[config.mk]
export PLATFORM = asap7
export DESIGN_NAME = peak_framer_flat
export DESIGN_NICKNAME = d
export VERILOG_FILES = /design/src/rtl/peak_framer_if.sv /design/src/rtl/peak_framer.sv /design/src/flat_wrapper.sv
export SDC_FILE = /design/constraint.sdc
export NUM_CORES = 1
export LEC_CHECK = 0
export BUFFER_PORTS_ARGS = -buffer_cell BUFx2_ASAP7_75t_R
export CAP_MARGIN = 5
export CORE_MARGIN = 1
export CORE_UTILIZATION = 45
export CORNER = BC
export DETAILED_ROUTE_END_ITERATION = 8
export REMOVE_ABC_BUFFERS = 1
export SYNTH_ARGS = -nofsm -noshare
export SYNTH_HDL_FRONTEND = slang
export SYNTH_SLANG_ARGS = --single-unit
[constraint.sdc]
# times in ps, capacitances in fF
create_clock -name clk -period 620 [get_ports clk]
set_clock_uncertainty 20 [all_clocks]
set_input_delay 31 -clock clk [delete_from_list [all_inputs] [get_ports clk]]
set_output_delay 31 -clock clk [all_outputs]
set_load 2 [all_outputs]
[src/rtl/peak_framer_if.sv]
// Stream bundle for peak_framer: the peak-entry sink (no backpressure) and the
// byte-serial packet source. A source byte transfers on a clock edge where
// source_valid && source_ready; while valid is high and ready low, the byte and
// its sop/eop flags stay unchanged until accepted.
interface peak_framer_if;
  logic        sink_valid;
  logic        sink_sop;
  logic        sink_eop;
  logic [23:0] sink_freq;
  logic [15:0] sink_phaseA;
  logic [15:0] sink_phaseB;
  logic        source_valid;
  logic        source_ready;
  logic [7:0]  source_data;
  logic        source_sop;
  logic        source_eop;

  modport master (
    output sink_valid, sink_sop, sink_eop, sink_freq, sink_phaseA, sink_phaseB,
    output source_ready,
    input  source_valid, source_data, source_sop, source_eop
  );

  modport slave (
    input  sink_valid, sink_sop, sink_eop, sink_freq, sink_phaseA, sink_phaseB,
    input  source_ready,
    output source_valid, source_data, source_sop, source_eop
  );
endinterface

[src/rtl/peak_framer.sv]
// Captures one sop..eop run of peak entries into a single buffer and re-emits
// it as a byte packet: SYNC, seq, n, 7 bytes per entry, checksum.
module peak_framer #(
  parameter int         NPEAKS = 4,
  parameter logic [7:0] SYNC   = 8'hA5
) (
  input  logic          clk,
  input  logic          reset,
  peak_framer_if.slave  bus,
  output logic [7:0]    drop_cnt,
  output logic [7:0]    err_cnt,
  output logic [1:0]    dbg_cap_state_o,
  output logic [2:0]    dbg_tx_state_o
);

  localparam int         IW    = (NPEAKS > 1) ? $clog2(NPEAKS) : 1;
  localparam int         DEPTH = 1 << IW;
  localparam logic [4:0] NMAX  = 5'(NPEAKS);

  typedef enum logic [1:0] {C_IDLE, C_RUN, C_DISCARD} cap_state_e;
  typedef enum logic [2:0] {T_IDLE, T_SYNC, T_SEQ, T_CNT, T_PAY, T_CHK} tx_state_e;

  cap_state_e  cap_state_q, cap_state_d;
  logic [4:0]  cap_n_q, cap_n_d;
  logic        cap_blk_q, cap_blk_d;
  tx_state_e   tx_state_q, tx_state_d;
  logic [4:0]  tx_n_q, tx_n_d;
  logic [4:0]  tx_e_q, tx_e_d;
  logic [2:0]  tx_b_q, tx_b_d;
  logic [7:0]  sum_q, sum_d;
  logic [7:0]  seq_q, seq_d;
  logic        pend_q, pend_d;
  logic [7:0]  drop_q, drop_d;
  logic [7:0]  err_q, err_d;

  logic [55:0] buf_q [DEPTH];
  logic [55:0] ent;
  logic [4:0]  wr_idx;
  logic        wr_en, complete, err_inc, launch, drop_inc;
  logic        hs, chk_hs, tx_reading;
  logic [7:0]  pay_byte;

  assign hs     = bus.source_valid && bus.source_ready;
  assign chk_hs = (tx_state_q == T_CHK) && hs;
  // Buffer is owned by TX from launch until the last payload byte is accepted.
  assign tx_reading = pend_q || (tx_state_q == T_SYNC) || (tx_state_q == T_SEQ) ||
                      (tx_state_q == T_CNT) || (tx_state_q == T_PAY);

  always_comb begin
    cap_state_d = cap_state_q;
    cap_n_d     = cap_n_q;
    cap_blk_d   = cap_blk_q;
    wr_en       = 1'b0;
    wr_idx      = cap_n_q;
    complete    = 1'b0;
    err_inc     = 1'b0;
    if (bus.sink_valid) begin
      if (bus.sink_sop) begin
        err_inc   = (cap_state_q == C_RUN);
        wr_idx    = '0;
        wr_en     = !tx_reading;
        cap_blk_d = tx_reading;
        cap_n_d   = 5'd1;
        if (bus.sink_eop) begin
          complete    = 1'b1;
          cap_state_d = C_IDLE;
        end else begin
          cap_state_d = C_RUN;
        end
      end else if (cap_state_q == C_RUN) begin
        if (cap_n_q == NMAX) begin
          err_inc     = 1'b1;
          cap_state_d = bus.sink_eop ? C_IDLE : C_DISCARD;
        end else begin
          wr_en   = !cap_blk_q;
          cap_n_d = cap_n_q + 5'd1;
          if (bus.sink_eop) begin
            complete    = 1'b1;
            cap_state_d = C_IDLE;
          end
        end
      end else if ((cap_state_q == C_DISCARD) && bus.sink_eop) begin
        cap_state_d = C_IDLE;
      end
    end
  end

  // A finishing checksum handshake frees TX in the same cycle, so a frame ending then still goes out.
  assign launch   = complete && !cap_blk_d &&
                    (((tx_state_q == T_IDLE) && !pend_q) || chk_hs);
  assign drop_inc = complete && !launch;

  always_comb begin
    drop_d = drop_q;
    err_d  = err_q;
    if (drop_inc && (drop_q != 8'hFF)) drop_d = drop_q + 8'd1;
    if (err_inc && (err_q != 8'hFF))   err_d  = err_q + 8'd1;
  end

  assign ent = buf_q[tx_e_q[IW-1:0]];

  always_comb begin
    case (tx_b_q)
      3'd0:    pay_byte = ent[55:48];
      3'd1:    pay_byte = ent[47:40];
      3'd2:    pay_byte = ent[39:32];
      3'd3:    pay_byte = ent[31:24];
      3'd4:    pay_byte = ent[23:16];
      3'd5:    pay_byte = ent[15:8];
      default: pay_byte = ent[7:0];
    endcase
  end

  always_comb begin
    tx_state_d = tx_state_q;
    tx_n_d     = tx_n_q;
    tx_e_d     = tx_e_q;
    tx_b_d     = tx_b_q;
    sum_d      = sum_q;
    seq_d      = seq_q;
    pend_d     = pend_q;
    if (launch) tx_n_d = cap_n_d;
    case (tx_state_q)
      T_IDLE: begin
        if (pend_q) begin
          pend_d     = 1'b0;
          tx_state_d = T_SYNC;
        end else if (launch) begin
          tx_state_d = T_SYNC;
        end
      end
      T_SYNC: if (hs) begin
        sum_d      = 8'd0;
        tx_e_d     = '0;
        tx_b_d     = '0;
        tx_state_d = T_SEQ;
      end
      T_SEQ: if (hs) begin
        sum_d      = sum_q + seq_q;
        tx_state_d = T_CNT;
      end
      T_CNT: if (hs) begin
        sum_d      = sum_q + {3'b000, tx_n_q};
        tx_state_d = T_PAY;
      end
      T_PAY: if (hs) begin
        sum_d = sum_q + pay_byte;
        if (tx_b_q == 3'd6) begin
          tx_b_d = '0;
          if (tx_e_q == tx_n_q - 5'd1) tx_state_d = T_CHK;
          else                         tx_e_d     = tx_e_q + 5'd1;
        end else begin
          tx_b_d = tx_b_q + 3'd1;
        end
      end
      T_CHK: if (hs) begin
        seq_d      = seq_q + 8'd1;
        tx_state_d = T_IDLE;
        pend_d     = launch;
      end
      default: tx_state_d = T_IDLE;
    endcase
  end

  always_comb begin
    bus.source_data = 8'h00;
    case (tx_state_q)
      T_SYNC:  bus.source_data = SYNC;
      T_SEQ:   bus.source_data = seq_q;
      T_CNT:   bus.source_data = {3'b000, tx_n_q};
      T_PAY:   bus.source_data = pay_byte;
      T_CHK:   bus.source_data = 8'h00 - sum_q;
      default: bus.source_data = 8'h00;
    endcase
  end

  assign bus.source_valid = (tx_state_q != T_IDLE);
  assign bus.source_sop   = (tx_state_q == T_SYNC);
  assign bus.source_eop   = (tx_state_q == T_CHK);
  assign drop_cnt         = drop_q;
  assign err_cnt          = err_q;
  assign dbg_cap_state_o  = cap_state_q;
  assign dbg_tx_state_o   = tx_state_q;

  always_ff @(posedge clk or negedge reset) begin
    if (!reset) begin
      cap_state_q <= C_IDLE;
      cap_n_q     <= '0;
      cap_blk_q   <= 1'b0;
      tx_state_q  <= T_IDLE;
      tx_n_q      <= '0;
      tx_e_q      <= '0;
      tx_b_q      <= '0;
      sum_q       <= '0;
      seq_q       <= '0;
      pend_q      <= 1'b0;
      drop_q      <= '0;
      err_q       <= '0;
    end else begin
      cap_state_q <= cap_state_d;
      cap_n_q     <= cap_n_d;
      cap_blk_q   <= cap_blk_d;
      tx_state_q  <= tx_state_d;
      tx_n_q      <= tx_n_d;
      tx_e_q      <= tx_e_d;
      tx_b_q      <= tx_b_d;
      sum_q       <= sum_d;
      seq_q       <= seq_d;
      pend_q      <= pend_d;
      drop_q      <= drop_d;
      err_q       <= err_d;
    end
  end

  always_ff @(posedge clk) begin
    if (wr_en) buf_q[wr_idx[IW-1:0]] <= {bus.sink_freq, bus.sink_phaseA, bus.sink_phaseB};
  end

endmodule

[src/flat_wrapper.sv]
// flat-port wrapper written by rule: the top's interface ports become plain ports
module peak_framer_flat 
#(
  parameter int         NPEAKS = 4,
  parameter logic [7:0] SYNC   = 8'hA5
)
  (clk, reset, drop_cnt, err_cnt, dbg_cap_state_o, dbg_tx_state_o, bus_sink_valid, bus_sink_sop, bus_sink_eop, bus_sink_freq, bus_sink_phaseA, bus_sink_phaseB, bus_source_ready, bus_source_valid, bus_source_data, bus_source_sop, bus_source_eop);
  peak_framer_if bus_i ();
  input  logic clk;
  input  logic reset;
  output logic [7:0] drop_cnt;
  output logic [7:0] err_cnt;
  output logic [1:0] dbg_cap_state_o;
  output logic [2:0] dbg_tx_state_o;
  input wire logic [$bits(bus_i.sink_valid)-1:0] bus_sink_valid;
  input wire logic [$bits(bus_i.sink_sop)-1:0] bus_sink_sop;
  input wire logic [$bits(bus_i.sink_eop)-1:0] bus_sink_eop;
  input wire logic [$bits(bus_i.sink_freq)-1:0] bus_sink_freq;
  input wire logic [$bits(bus_i.sink_phaseA)-1:0] bus_sink_phaseA;
  input wire logic [$bits(bus_i.sink_phaseB)-1:0] bus_sink_phaseB;
  input wire logic [$bits(bus_i.source_ready)-1:0] bus_source_ready;
  output wire logic [$bits(bus_i.source_valid)-1:0] bus_source_valid;
  output wire logic [$bits(bus_i.source_data)-1:0] bus_source_data;
  output wire logic [$bits(bus_i.source_sop)-1:0] bus_source_sop;
  output wire logic [$bits(bus_i.source_eop)-1:0] bus_source_eop;
  assign bus_i.sink_valid = bus_sink_valid;
  assign bus_i.sink_sop = bus_sink_sop;
  assign bus_i.sink_eop = bus_sink_eop;
  assign bus_i.sink_freq = bus_sink_freq;
  assign bus_i.sink_phaseA = bus_sink_phaseA;
  assign bus_i.sink_phaseB = bus_sink_phaseB;
  assign bus_i.source_ready = bus_source_ready;
  assign bus_source_valid = bus_i.source_valid;
  assign bus_source_data = bus_i.source_data;
  assign bus_source_sop = bus_i.source_sop;
  assign bus_source_eop = bus_i.source_eop;
  peak_framer #(.NPEAKS(NPEAKS), .SYNC(SYNC)) u_core (.clk(clk), .reset(reset), .bus(bus_i), .drop_cnt(drop_cnt), .err_cnt(err_cnt), .dbg_cap_state_o(dbg_cap_state_o), .dbg_tx_state_o(dbg_tx_state_o));
endmodule
Word level (Yosys, flattened, before mapping) --
Memories as Yosys holds them, arrays and structs flattened. Index checks and enable logic that the tools add are counted.
Operators by class: add/sub/neg operators 11, eq/ne operators 27, mux-type cells 57, reduce and logical (&&, ||, !) cells 33
Operator list (number):
- $pmux 8 s6 | 1
- $mux 5 | 8
- $pmux 8 s5 | 1
- $mux 3 | 11
- $mux 8 | 4
- $pmux 8 s4 | 1
- $add 8x1->8 const B | 3
- $mux 1 | 19
- $pmux 3 s6 | 1
- $add 8x8->8 | 2
- $mux 2 | 8
- $ne 8x8->1 const B | 2
- $eq 3x3->1 const B | 5
- $eq 3x2->1 const B | 4
- $add 5x1->5 const B | 2
- $ne 2x1->1 const B | 5
- $pmux 5 s2 | 1
- $reduce_and 5->1 | 2
- $logic_and 1x1->1 | 9
- $add 8x5->8 | 1
- $reduce_and 8->1 | 1
- $sub 1x8->8 const A | 1
- $eq 3x1->1 const B | 2
- $logic_not 3->1 | 2
- other kinds (18) | 32
Storage, ports and cells: bits in registers 57, RAM bits 224, input port bits 62, output and inout port bits 32, word-level logic and storage cells 141, memories 1
Memory list:
- u_core.buf_q | words 4, width 56, read ports 1, clocked after Yosys merged registers in 0, write ports 1, line peak_framer.sv:36 | logic [55:0] buf_q [DEPTH];

Longest topological paths before layout --
Gate-level depths: netlist of run 1.
word-level depth 13, mapped depth 16

Worst setup path after synthesis of run 1 --
OpenSTA, ideal clock, no wires.
path kind register to register, start point reg u_core.tx_e_q[0], end point reg u_core.sum_q[6], setup time 15.0 ps, arrival time 342.0 ps, data required time 585.0 ps, slack 242.9 ps, cell stages (with the launch flop) 16, path buffers 2, clock period less this slack 377.1 ps, cell sequence DFFASRHQNx1 -> INVx1 -> BUFx3 -> BUFx3 -> OA211x2 -> OA211x2 -> OR5x1 -> AO211x2 -> AND2x2 -> FAx1 -> INVx1 -> MAJx2 -> AO211x2 -> AND3x1 -> OR4x1 -> NAND2x1
Between the ends: word-level cells in the longest chain between the ends 5
Ends and longest elaborated chain:
- start, declared | line peak_framer.sv:28 | logic [4:0] tx_e_q, tx_e_d;
- start signal, assigned | line peak_framer.sv:205 | tx_e_q <= tx_e_d;
- $mem_v2 4x56
- $pmux 8 s6 | line peak_framer.sv:103 | case (tx_b_q)
- $add 8x8->8 | line peak_framer.sv:147 | sum_d = sum_q + pay_byte;
- $mux 8 | line peak_framer.sv:146 | T_PAY: if (hs) begin
- $pmux 8 s4 | line peak_framer.sv:123 | case (tx_state_q)
- end signal, assigned | line peak_framer.sv:207 | sum_q <= sum_d;
- end, declared | line peak_framer.sv:30 | logic [7:0] sum_q, sum_d;
Every way passes these cells. The select of a mux whose other input is x is not followed. A chain may end at the register's enable or synchronous reset.

Final worst setup path of run 1 --
start point reg u_core.tx_e_q[1], end point reg u_core.sum_q[6]
The elaborated chain is that of the path after synthesis.

==> results of run 1 <==
[registers in the layout (all words and copies together), names as in the netlist]
register and flops:
u_core.sum_q 8, u_core.seq_q 8, u_core.tx_b_q 3, u_core.dbg_cap_state_o 2
u_core.err_cnt 8, u_core.cap_n_q 5, u_core.tx_n_q 5, u_core.drop_cnt 8
u_core.dbg_tx_state_o 3, u_core.cap_blk_q 1, u_core.pend_q 1, u_core.buf_q 224
u_core.tx_e_q 5
[worst paths after layout]
check                                  start                   to  slack (ps)  cells past startpoint
setup / recovery            u_core.tx_e_q[1]      u_core.sum_q[6]         165                     14
hold / removal              bus_sink_freq[7]  u_core.buf_q[0][39]           3                      5
setup reg to reg            u_core.tx_e_q[1]      u_core.sum_q[6]         165                     14
hold reg to reg            u_core.err_cnt[7]    u_core.err_cnt[7]          19                      1
max in group asynchronous              reset    u_core.err_cnt[2]         505                      5
min in group asynchronous              reset    u_core.cap_n_q[4]           5                      4
[cell usage in the layout (no fill, tap or decap), types with 9 or more instances in the layout]
cell type / count
AND3x1: 34
AOI21x1: 10
TIEHIx1: 57
XNOR2x2: 32
OR4x1: 14
OR2x2: 25
AND2x2: 42
AO32x1: 9
AO221x1: 15
NOR2x1: 184
OR3x1: 44
BUFx2: 392
BUFx3: 13
BUFx16f: 16
NAND2x1: 176
DFFASRHQNx1: 57
INVx1: 148
DFFHQNx1: 224
OA211x2: 96
OA21x2: 100
AO21x1: 213
OAI21x1: 30
[cells by family after synthesis]
family,after synthesis,synth area share
DFF,281,0.4150
and+or+nand+nor,540,0.2298
adders and majority gates,3,0.002227
xor gates and xnor gates,37,0.02840
other,1,0.0002088
buffers and inverters,256,0.07288
AOI/OAI and AO/OA,499,0.2515
[per-stage QoR]
step / power [mW] / hold WS, ps / setup WS [ps] / util / area [um^2]
global placement: 3.245 / 19.09 / 170.8 / 0.4714 / 216.6
floorplan: 3.033 / -5.904 / -460.0 / - / 203.3
detailed placement: 3.253 / 19.51 / 168.8 / 0.4714 / 216.6
finish: 3.920 / 3.357 / 165.0 / 0.5367 / 246.7
global route: 4.050 / 1.620 / 152.1 / 0.5367 / 246.7
CTS: 3.925 / 0.8462 / 166.3 / 0.5353 / 246.0
[power groups by stage]
| stage | combinational [mW] | clock (mW) | sequential (mW) |
|---|---|---|---|
| 2_1_floorplan | 1.45 | 0 | 1.59 |
| 3_3_place_gp | 1.64 | 0 | 1.60 |
| 3_5_place_dp | 1.65 | 0 | 1.60 |
| 4_1_cts | 1.76 | 0.578 | 1.58 |
| 5_1_grt | 1.85 | 0.597 | 1.60 |
| 6_report | 1.77 | 0.571 | 1.58 |
[Yosys cell counts (10+ instances only)]
master,count
OR3x1,44
OAI21x1,30
OR4x1,15
OA211x2,96
INVx1,148
DFFHQNx1,224
BUFx2,80
BUFx3,16
AO21x1,213
DFFASRHQNx1,57
AOI21x1,10
NAND2x1,176
NOR2x1,184
AO221x1,15
AND2x2,42
OR2x2,25
XNOR2x2,32
OA21x2,100
AND3x1,34
[critical path, cell delays in order (launching register included)]
cell         delay (ps)
DFFASRHQNx1          63
INVx1                85
BUFx3                40
OAI21x1               9
AO21x1               15
AO32x1               28
AO211x2              22
AND2x2               18
FAx1                 21
INVx1                12
MAJx2                24
AO211x2              22
AND3x1               14
OR4x1                27
NAND2x1              10
[cell type report]
class / count / area (um^2)
Clock inverter: 5 / 0.9769
Sequential cell: 281 / 86.93
Timing Repair Buffer: 411 / 31.01
Multi-Input combinational cell: 1079 / 107.3
Inverter: 151 / 6.692
Tap cell: 158 / 4.607
Tie cell: 57 / 2.493
Fill cell: 2487 / 212.9
Clock buffer: 25 / 6.692
[routing by layer]
layer  routed length, um  up-vias
M3                  2240      611
M6                     0        0
M4                   282       84
M2                  1910     8521
M7                     0        -
M1                     -     6136
M5                   109        0
==> impl_metrics.json, run 1 <==
{
  "status": "completed",
  "synth_area_per_cell_um2": 0.1295,
  "synth-seq-cells": 281,
  "yosysWarnings": 1,
  "fin_cells": 2167,
  "post-route-min-period_ps": 455.0,
  "tightestPinTransition_ps": 200.2,
  "rows": 79,
  "path_class": "reg -> reg",
  "cts_hold_buf": 298,
  "power.leakage_nw": 150.2,
  "pwr-share-seq": 0.403,
  "dp.final_hpwl_mm": 2.961,
  "p_per_area_mw_per_mm2": 15890,
  "wirelength_mm": 4.543,
  "use_m2": 0.2353,
  "drive_gt1_frac": 0.3843,
  "initial_utilization": 0.4558,
  "cp.arrival_ps": 487,
  "fin_nets": 2061,
  "internal_power_mw": 2.603,
  "switching_share": 0.3360,
  "vdd_drop_max_uv": 6961,
  "grt.busiest_layer": "M2",
  "groute.usage.overall": 0.09700,
  "synth_area_leaders": "DFFHQNx1, DFFASRHQNx1, AO21x1, NOR2x1, NAND2x1",
  "hold_viol": 0,
  "cap_violations": 0,
  "post_cts_resized": 0,
  "drc": 0,
  "clock_path_buffers": 3,
  "ys.flop_type": "DFFHQNx1",
  "synth_cell_types": 46,
  "cts_sinks": 281,
  "grt_setup_unrepaired": "no",
  "cts_inserted_buffers": 17,
  "synthesis.area_um2": 209.5,
  "postCtsSetupRepairBufs": 0,
  "first_global_vias": 14330,
  "drt_iter0_drc": 247,
  "gr-usage-m3": 0.2040,
  "min_period_over_period": 0.7339,
  "hold_class": "in -> reg",
  "cts_tree": "done",
  "max_slew_margin": 0.3744,
  "power.share.clock": 0.146,
  "netSwitchingPower_mw": 1.317,
  "coreArea_um2": 459.6,
  "cp_max_fo": 21,
  "cp-end-kind": "flop",
  "setup_tns_ps": 0,
  "grt_max_degree": 141,
  "start_kind": "flop",
  "routedWlPerCell_um": 2.096,
  "finalSetupViolations": 0,
  "die_h_um": 23.57,
  "use_m4": 0.01539,
  "vias": 15350,
  "slew_violations": 0,
  "diodes": 0,
  "io_pins": 94,
  "worst_ep_required_time_ps": 652,
  "dr.pass1.iters": 4,
  "die_x_um": 23.57,
  "cts_htree_levels": 1,
  "port_buffers": 93,
  "gp_congestion": 0.5543,
  "clockRootBuffer": "BUFx8",
  "area_growth_pct": 17.76,
  "dieArea_um2": 555.7,
  "seq_area_frac_synth": 0.4150,
  "insertion_delay_ps": 68,
  "overflow": 0,
  "final_antenna_net_count": 0,
  "power_frac_comb": 0.451,
  "fmax_mhz": 2198,
  "grt_pass1_wl_mm": 7.152,
  "syn_inst": 1617,
  "via_per_inst": 7.084,
  "clkTransAtPathRegs_ps": 15,
  "yosysTopAreaCellShare": 0.3118,
  "async_flop_share": 0.2028,
  "synth_top_cell_by_area": "DFFHQNx1",
  "numPlacedInstances": 1837
}
No activity file was read; power rests on OpenSTA's default activity.
==> inputs of run 2 (changes only) <==
clock period = 430 ps   (was 620 ps; I/O delays follow)
==> run 2 against run 1 <==
  * The flow now finishes with violations (negative hold slack)
  * Critical path depth is 3 lower
  * Die area stayed put
  * Clock power is 52% higher
  * Via count is 1.2% higher
  * Largest cell class unchanged
==> impl_metrics.json, run 2 (synthesis gave the netlist of run 1 again) <==
{
  "status": "complete, but fails checks",
  "violations": "negative hold slack",
  "final_antenna_net_count": 0,
  "vdd_drop_max_uv": 8370,
  "tightestPinTransition_ps": 206.5,
  "cts_inserted_buffers": 17,
  "cts_htree_levels": 1,
  "die_h_um": 23.57,
  "path_class": "reg -> out",
  "post-place-ws_ps": 46.54,
  "dieArea_um2": 555.7,
  "gp_congestion": 0.5600,
  "initial_utilization": 0.4558,
  "power_frac_comb": 0.452,
  "internal_power_mw": 3.820,
  "post-route-min-period_ps": 422.0,
  "crit_slowest_cell": "DFFASRHQNx1",
  "cap_violations": 0,
  "worst_slack_ps": 7.952,
  "clock_path_buffers": 3,
  "critPathMaxStageDelay_ps": 46,
  "cp_top_family": "compound AO/OA/AOI/OAI gates",
  "critical_path_buf_inv_count": 4,
  "area_growth_pct": 20.72,
  "wirelength_mm": 4.580,
  "die_x_um": 23.57,
  "fin_cells": 2234,
  "cts_tree": "done",
  "power.leakage_nw": 156.0,
  "fin_nets": 2129,
  "fillers": 2473,
  "first_global_vias": 14160,
  "drt_iter0_drc": 278,
  "ff2ff_path_depth": 13,
  "layout_common_cells": "BUFx2, DFFHQNx1, AO21x1",
  "io_pins": 94,
  "largest_register_ff_count": 224,
  "max_slew_margin": 0.3547,
  "netSwitchingPower_mw": 1.901,
  "finish.utilization": 0.5502,
  "diodes": 0,
  "grt_pass1_wl_mm": 7.166,
  "multi_input_area_um2": 107.3,
  "p_per_area_mw_per_mm2": 22630,
  "pwr-share-seq": 0.396,
  "slew_violations": 0,
  "port_buffers": 93,
  "groute.usage.overall": 0.09766,
  "start_kind": "flop",
  "via_per_inst": 6.951,
  "worstReg2RegStart": "u_core.tx_e_q[1]",
  "worst_ep_required_time_ps": 389,
  "min_period_over_period": 0.9815,
  "hold_class": "in -> async",
  "crit_chain": "BUFx6f, BUFx6f, BUFx12f, NAND2x1, OA211x2, OA211x2, AO21x1, AO32x1, OA21x2, OR2x2, BUFx2",
  "drive_gt1_frac": 0.4041,
  "hold_viol": 2,
  "routedWlPerCell_um": 2.050,
  "overflow": 0,
  "cts_sinks": 281,
  "layout_commonest_cell": "BUFx2",
  "cp-end-kind": "output port",
  "seq_area_um2": 86.93,
  "whs_ps": -1.009,
  "dr.pass1.iters": 5,
  "drc": 0,
  "worst_r2r_endpoint": "u_core.sum_q[6]",
  "clkTransAtPathRegs_ps": 17,
  "fmax_mhz": 2369,
  "rows": 79,
  "numPlacedInstances": 1858,
  "insertion_delay_ps": 67,
  "coreArea_um2": 459.6,
  "clockRootBuffer": "BUFx8",
  "grt_setup_unrepaired": "no",
  "switching_share": 0.3323,
  "dp.final_hpwl_mm": 3.080,
  "cp_max_fo": 51,
  "cp.arrival_ps": 381,
  "finalSetupViolations": 0,
  "power.share.clock": 0.152,
  "reg2reg_slack_ps": 32,
  "grt_max_degree": 58,
  "vias": 15530
}
==> run 2: timing repair <==
item	in CTS	in global routing
endpoints found under the hold margin	316	6
gates resized for setup	0	2
setup buffers	0	0
setup endpoints to repair	0	1
hold buffers	343	4
==> run 2: layer usage <==
layer,vias up,wire length [um],GRT usage
M7,-,0,0
M6,0,0,0
M5,0,98,0.01624
M4,86,314,0.01581
M3,655,2233,0.2024
M2,8517,1934,0.2398
M1,6271,-,-
==> run 2: worst max path at each step <==
stage	from	endpoint	slack, ps	depth (start not counted)
6_report	u_core.tx_e_q[1]	bus_source_data[7]	8	11
5_1_grt	u_core.tx_e_q[1]	bus_source_data[7]	3	11
4_1_cts	u_core.tx_e_q[1]	bus_source_data[7]	22	11
3_5_place_dp	u_core.tx_b_q[1]	u_core.sum_q[6]	47	13
3_3_place_gp	u_core.tx_b_q[1]	u_core.sum_q[6]	47	13
2_1_floorplan	u_core.tx_e_q[1]	u_core.sum_q[6]	-650	12
==> run 2: worst min-delay path: stages <==
cell   delay, ps
BUFx2         10
BUFx2         11
BUFx2         11
BUFx2         64
==> run 2: area by class of cell <==
class | instances | share of cell area
tie | 57 | 0.009860
clock buffer | 23 | 0.02860
tap | 158 | 0.01822
timing repair buffer | 479 | 0.1450
clock inverter | 6 | 0.003863
sequential | 281 | 0.3438
inverter | 151 | 0.02647
multi-input combinational | 1079 | 0.4242
==> run 2: power by group through the flow <==
stage	clock network (mW)	registers [mW]	logic [mW]
global route	0.906	2.30	2.70
global placement	0	2.30	2.39
floorplan	0	2.29	2.09
detailed placement	0	2.30	2.41
finish	0.870	2.27	2.59
CTS	0.879	2.27	2.58
==> run 2: metrics by stage <==
| stage | TNS [ps] | hold slack [ps] | power, mW | area [um^2] |
|---|---|---|---|---|
| floorplan | -19249 | -15.40 | 4.373 | 203.3 |
| global placement | 0 | 17.07 | 4.694 | 219.2 |
| detailed placement | 0 | 17.26 | 4.705 | 219.2 |
| CTS | 0 | 0.08532 | 5.729 | 252.4 |
| global route | 0 | 0.9638 | 5.906 | 252.8 |
| finish | 0 | -1.009 | 5.721 | 252.8 |
==> inputs of run 3 (changes only) <==
ABC_AREA = 1   (was unset)
MAX_ROUTING_LAYER = M5   (was unset)
==> run 3 against run 2 <==
  * The flow now finishes without violations
  * Wire length is 4.4% higher
  * Maximum frequency is 5.4% higher
  * Total power is 0.40% lower
  * Synthesized cell count is 12% higher
  * Register-to-register slack better by 24 ps
  * Critical path depth is 1 lower
  * Core utilization is 1.9 points lower
  * Critical endpoint unchanged
==> impl_metrics.json, run 3 <==
{
  "cp_max_fo": 28,
  "power_frac_comb": 0.512,
  "cp.arrival_ps": 359,
  "io_pins": 94,
  "layout_common_cells": "BUFx2, NAND2x1, NOR2x1",
  "gp_congestion": 0.6127,
  "grt_pass1_wl_mm": 7.659,
  "initial_utilization": 0.4530,
  "start_kind": "flop",
  "path_class": "reg -> out",
  "seq_area_frac_synth": 0.3812,
  "tightestPinTransition_ps": 196.1,
  "post-place-ws_ps": 61.31,
  "synth.most_common_cell": "NAND2x1",
  "crit_slowest_cell": "DFFASRHQNx1",
  "vias": 16200,
  "yosysWarnings": 1,
  "grt_max_degree": 58,
  "power.share.clock": 0.128,
  "dp.final_hpwl_mm": 3.355,
  "dieArea_um2": 600.7,
  "syn_inst": 1809,
  "post_cts_resized": 0,
  "die_x_um": 24.51,
  "worst_ep_required_time_ps": 389,
  "cts_sinks": 281,
  "drive_gt1_frac": 0.3432,
  "area_growth_pct": 17.33,
  "switching_share": 0.3939,
  "drc": 0,
  "fmax_mhz": 2496,
  "worstReg2RegStart": "u_core.tx_e_q[0]",
  "post-route-min-period_ps": 400.6,
  "hold_path_startpoint": "bus_sink_phaseB[5]",
  "netSwitchingPower_mw": 2.244,
  "finish.utilization": 0.5315,
  "crit_chain": "INVx5, NOR2x1, BUFx3, AOI22x1, AO21x1, AND4x1, AO21x1, OA211x2, OAI21x1, BUFx2",
  "clockRootBuffer": "BUFx8",
  "ys.flop_type": "DFFHQNx1",
  "async_flop_share": 0.2028,
  "coreArea_um2": 503.4,
  "die_h_um": 24.51,
  "cap_violations": 0,
  "max_slew_margin": 0.3872,
  "overflow": 0,
  "synth_top_cell_by_area": "DFFHQNx1",
  "startpoint": "u_core.tx_e_q[0]",
  "cp-end-kind": "output port",
  "yosysTopAreaCellShare": 0.2864,
  "vdd_drop_max_uv": 5708,
  "routedWlPerCell_um": 1.965,
  "clock_path_buffers": 3,
  "fillers": 2740,
  "internal_power_mw": 3.454,
  "finalSetupViolations": 0,
  "wirelength_mm": 4.780,
  "diodes": 0,
  "slew_violations": 0,
  "status": "completed",
  "cts_htree_levels": 1,
  "via_per_inst": 6.657,
  "groute.usage.overall": 0.1250,
  "drt_iter0_drc": 203,
  "fin_nets": 2321,
  "cts_inserted_buffers": 17,
  "worst_slack_ps": 29.41,
  "hold_viol": 0,
  "hold_class": "in -> reg",
  "synthesis.area_um2": 228.0,
  "clkTransAtPathRegs_ps": 16,
  "pwr-share-seq": 0.360,
  "synth-seq-cells": 281,
  "insertion_delay_ps": 68,
  "power.leakage_nw": 161.4,
  "layout_commonest_cell": "BUFx2",
  "setup_tns_ps": 0,
  "synth_area_leaders": "DFFHQNx1, NAND2x1, DFFASRHQNx1, NOR2x1, OA21x2",
  "grt_setup_unrepaired": "no",
  "synth_cell_types": 47,
  "dr.pass1.iters": 3,
  "critPathMaxStageDelay_ps": 55,
  "p_per_area_mw_per_mm2": 21300,
  "rows": 83,
  "first_global_vias": 15150,
  "whs_ps": 1.424,
  "final_antenna_net_count": 0,
  "largest_register_ff_count": 224,
  "min_period_over_period": 0.9316,
  "crit_top_cell": "AO21x1",
  "port_buffers": 93,
  "synth_area_per_cell_um2": 0.1261,
  "cts_tree": "done",
  "synthTopCellsByCount": "NAND2x1, NOR2x1, DFFHQNx1"
}
## run 3: path summary, 6_finish.rpt
| check | to | slack [ps] | depth (start not counted) |
|---|---|---|---|
| max | bus_source_data[7] | 29 | 10 |
| min | u_core.buf_q[0][5] | 1 | 6 |
| max reg2reg | u_core.sum_q[6] | 56 | 17 |
| min reg2reg | u_core.drop_cnt[5] | 20 | 1 |
| max in group asynchronous | u_core.err_cnt[6] | 340 | 4 |
| min in group asynchronous | u_core.sum_q[7] | 6 | 4 |
## run 3: power groups by stage
stage | clock network (mW) | registers, mW | logic [mW]
finish | 0.729 | 2.05 | 2.92
global route | 0.764 | 2.08 | 3.06
CTS | 0.734 | 2.06 | 2.92
detailed placement | 0 | 2.09 | 2.75
global placement | 0 | 2.09 | 2.73
floorplan | 0 | 2.13 | 2.51
## run 3: logic make-up after synthesis
family,count (synthesis),share of synthesized area
other,1,0.0001918
AND/OR/NAND/NOR,659,0.2650
adder cells (fa/ha/maj),1,0.0008951
buffers and inverters,313,0.08606
AO/OA/AOI/OAI,524,0.2453
XOR/XNOR,30,0.02129
flip-flops,281,0.3812
## run 3: worst max-delay path: cells and delay by family (launching register included)
| family | cells | cell delay (ps) |
|---|---|---|
| AO/OA/AOI/OAI | 5 | 83 |
| buffers and inverters | 3 | 78 |
| flip-flops | 1 | 55 |
| AND/OR/NAND/NOR | 2 | 60 |
## run 3: layout make-up
class,count,area (um^2),share of cell area
clock buffer,22,5.468,0.02044
clock inverter,6,0.8165,0.003052
inverter,216,9.754,0.03646
multi-input combinational,1214,121.6,0.4546
sequential,281,86.93,0.3249
tap,166,4.841,0.01809
tie,57,2.493,0.009319
timing repair buffer,471,35.63,0.1332
## run 3: routing by layer
| layer | routed length (um) | up-vias | global-route usage |
|---|---|---|---|
| M1 | - | 6615 | - |
| M2 | 2040 | 8933 | 0.2377 |
| M3 | 2362 | 574 | 0.1999 |
| M4 | 285 | 74 | 0.01335 |
| M5 | 91 | 0 | 0.01386 |
| M6 | 0 | 0 | - |
| M7 | 0 | - | - |
## run 3: timing repair
action                     CTS  global route
hold endpoints to repair   320             2
setup endpoints to repair    0             0
setup buffers                0             0
hold buffers               339             2
## run 3: stage by stage
step	cell area, um^2	total power, mW	cells
floorplan	220.6	4.642	1768
finish	267.5	5.698	2433
detailed placement	236.4	4.838	2064
global placement	236.4	4.823	2064
global route	267.5	5.903	2433
CTS	267.4	5.713	2431
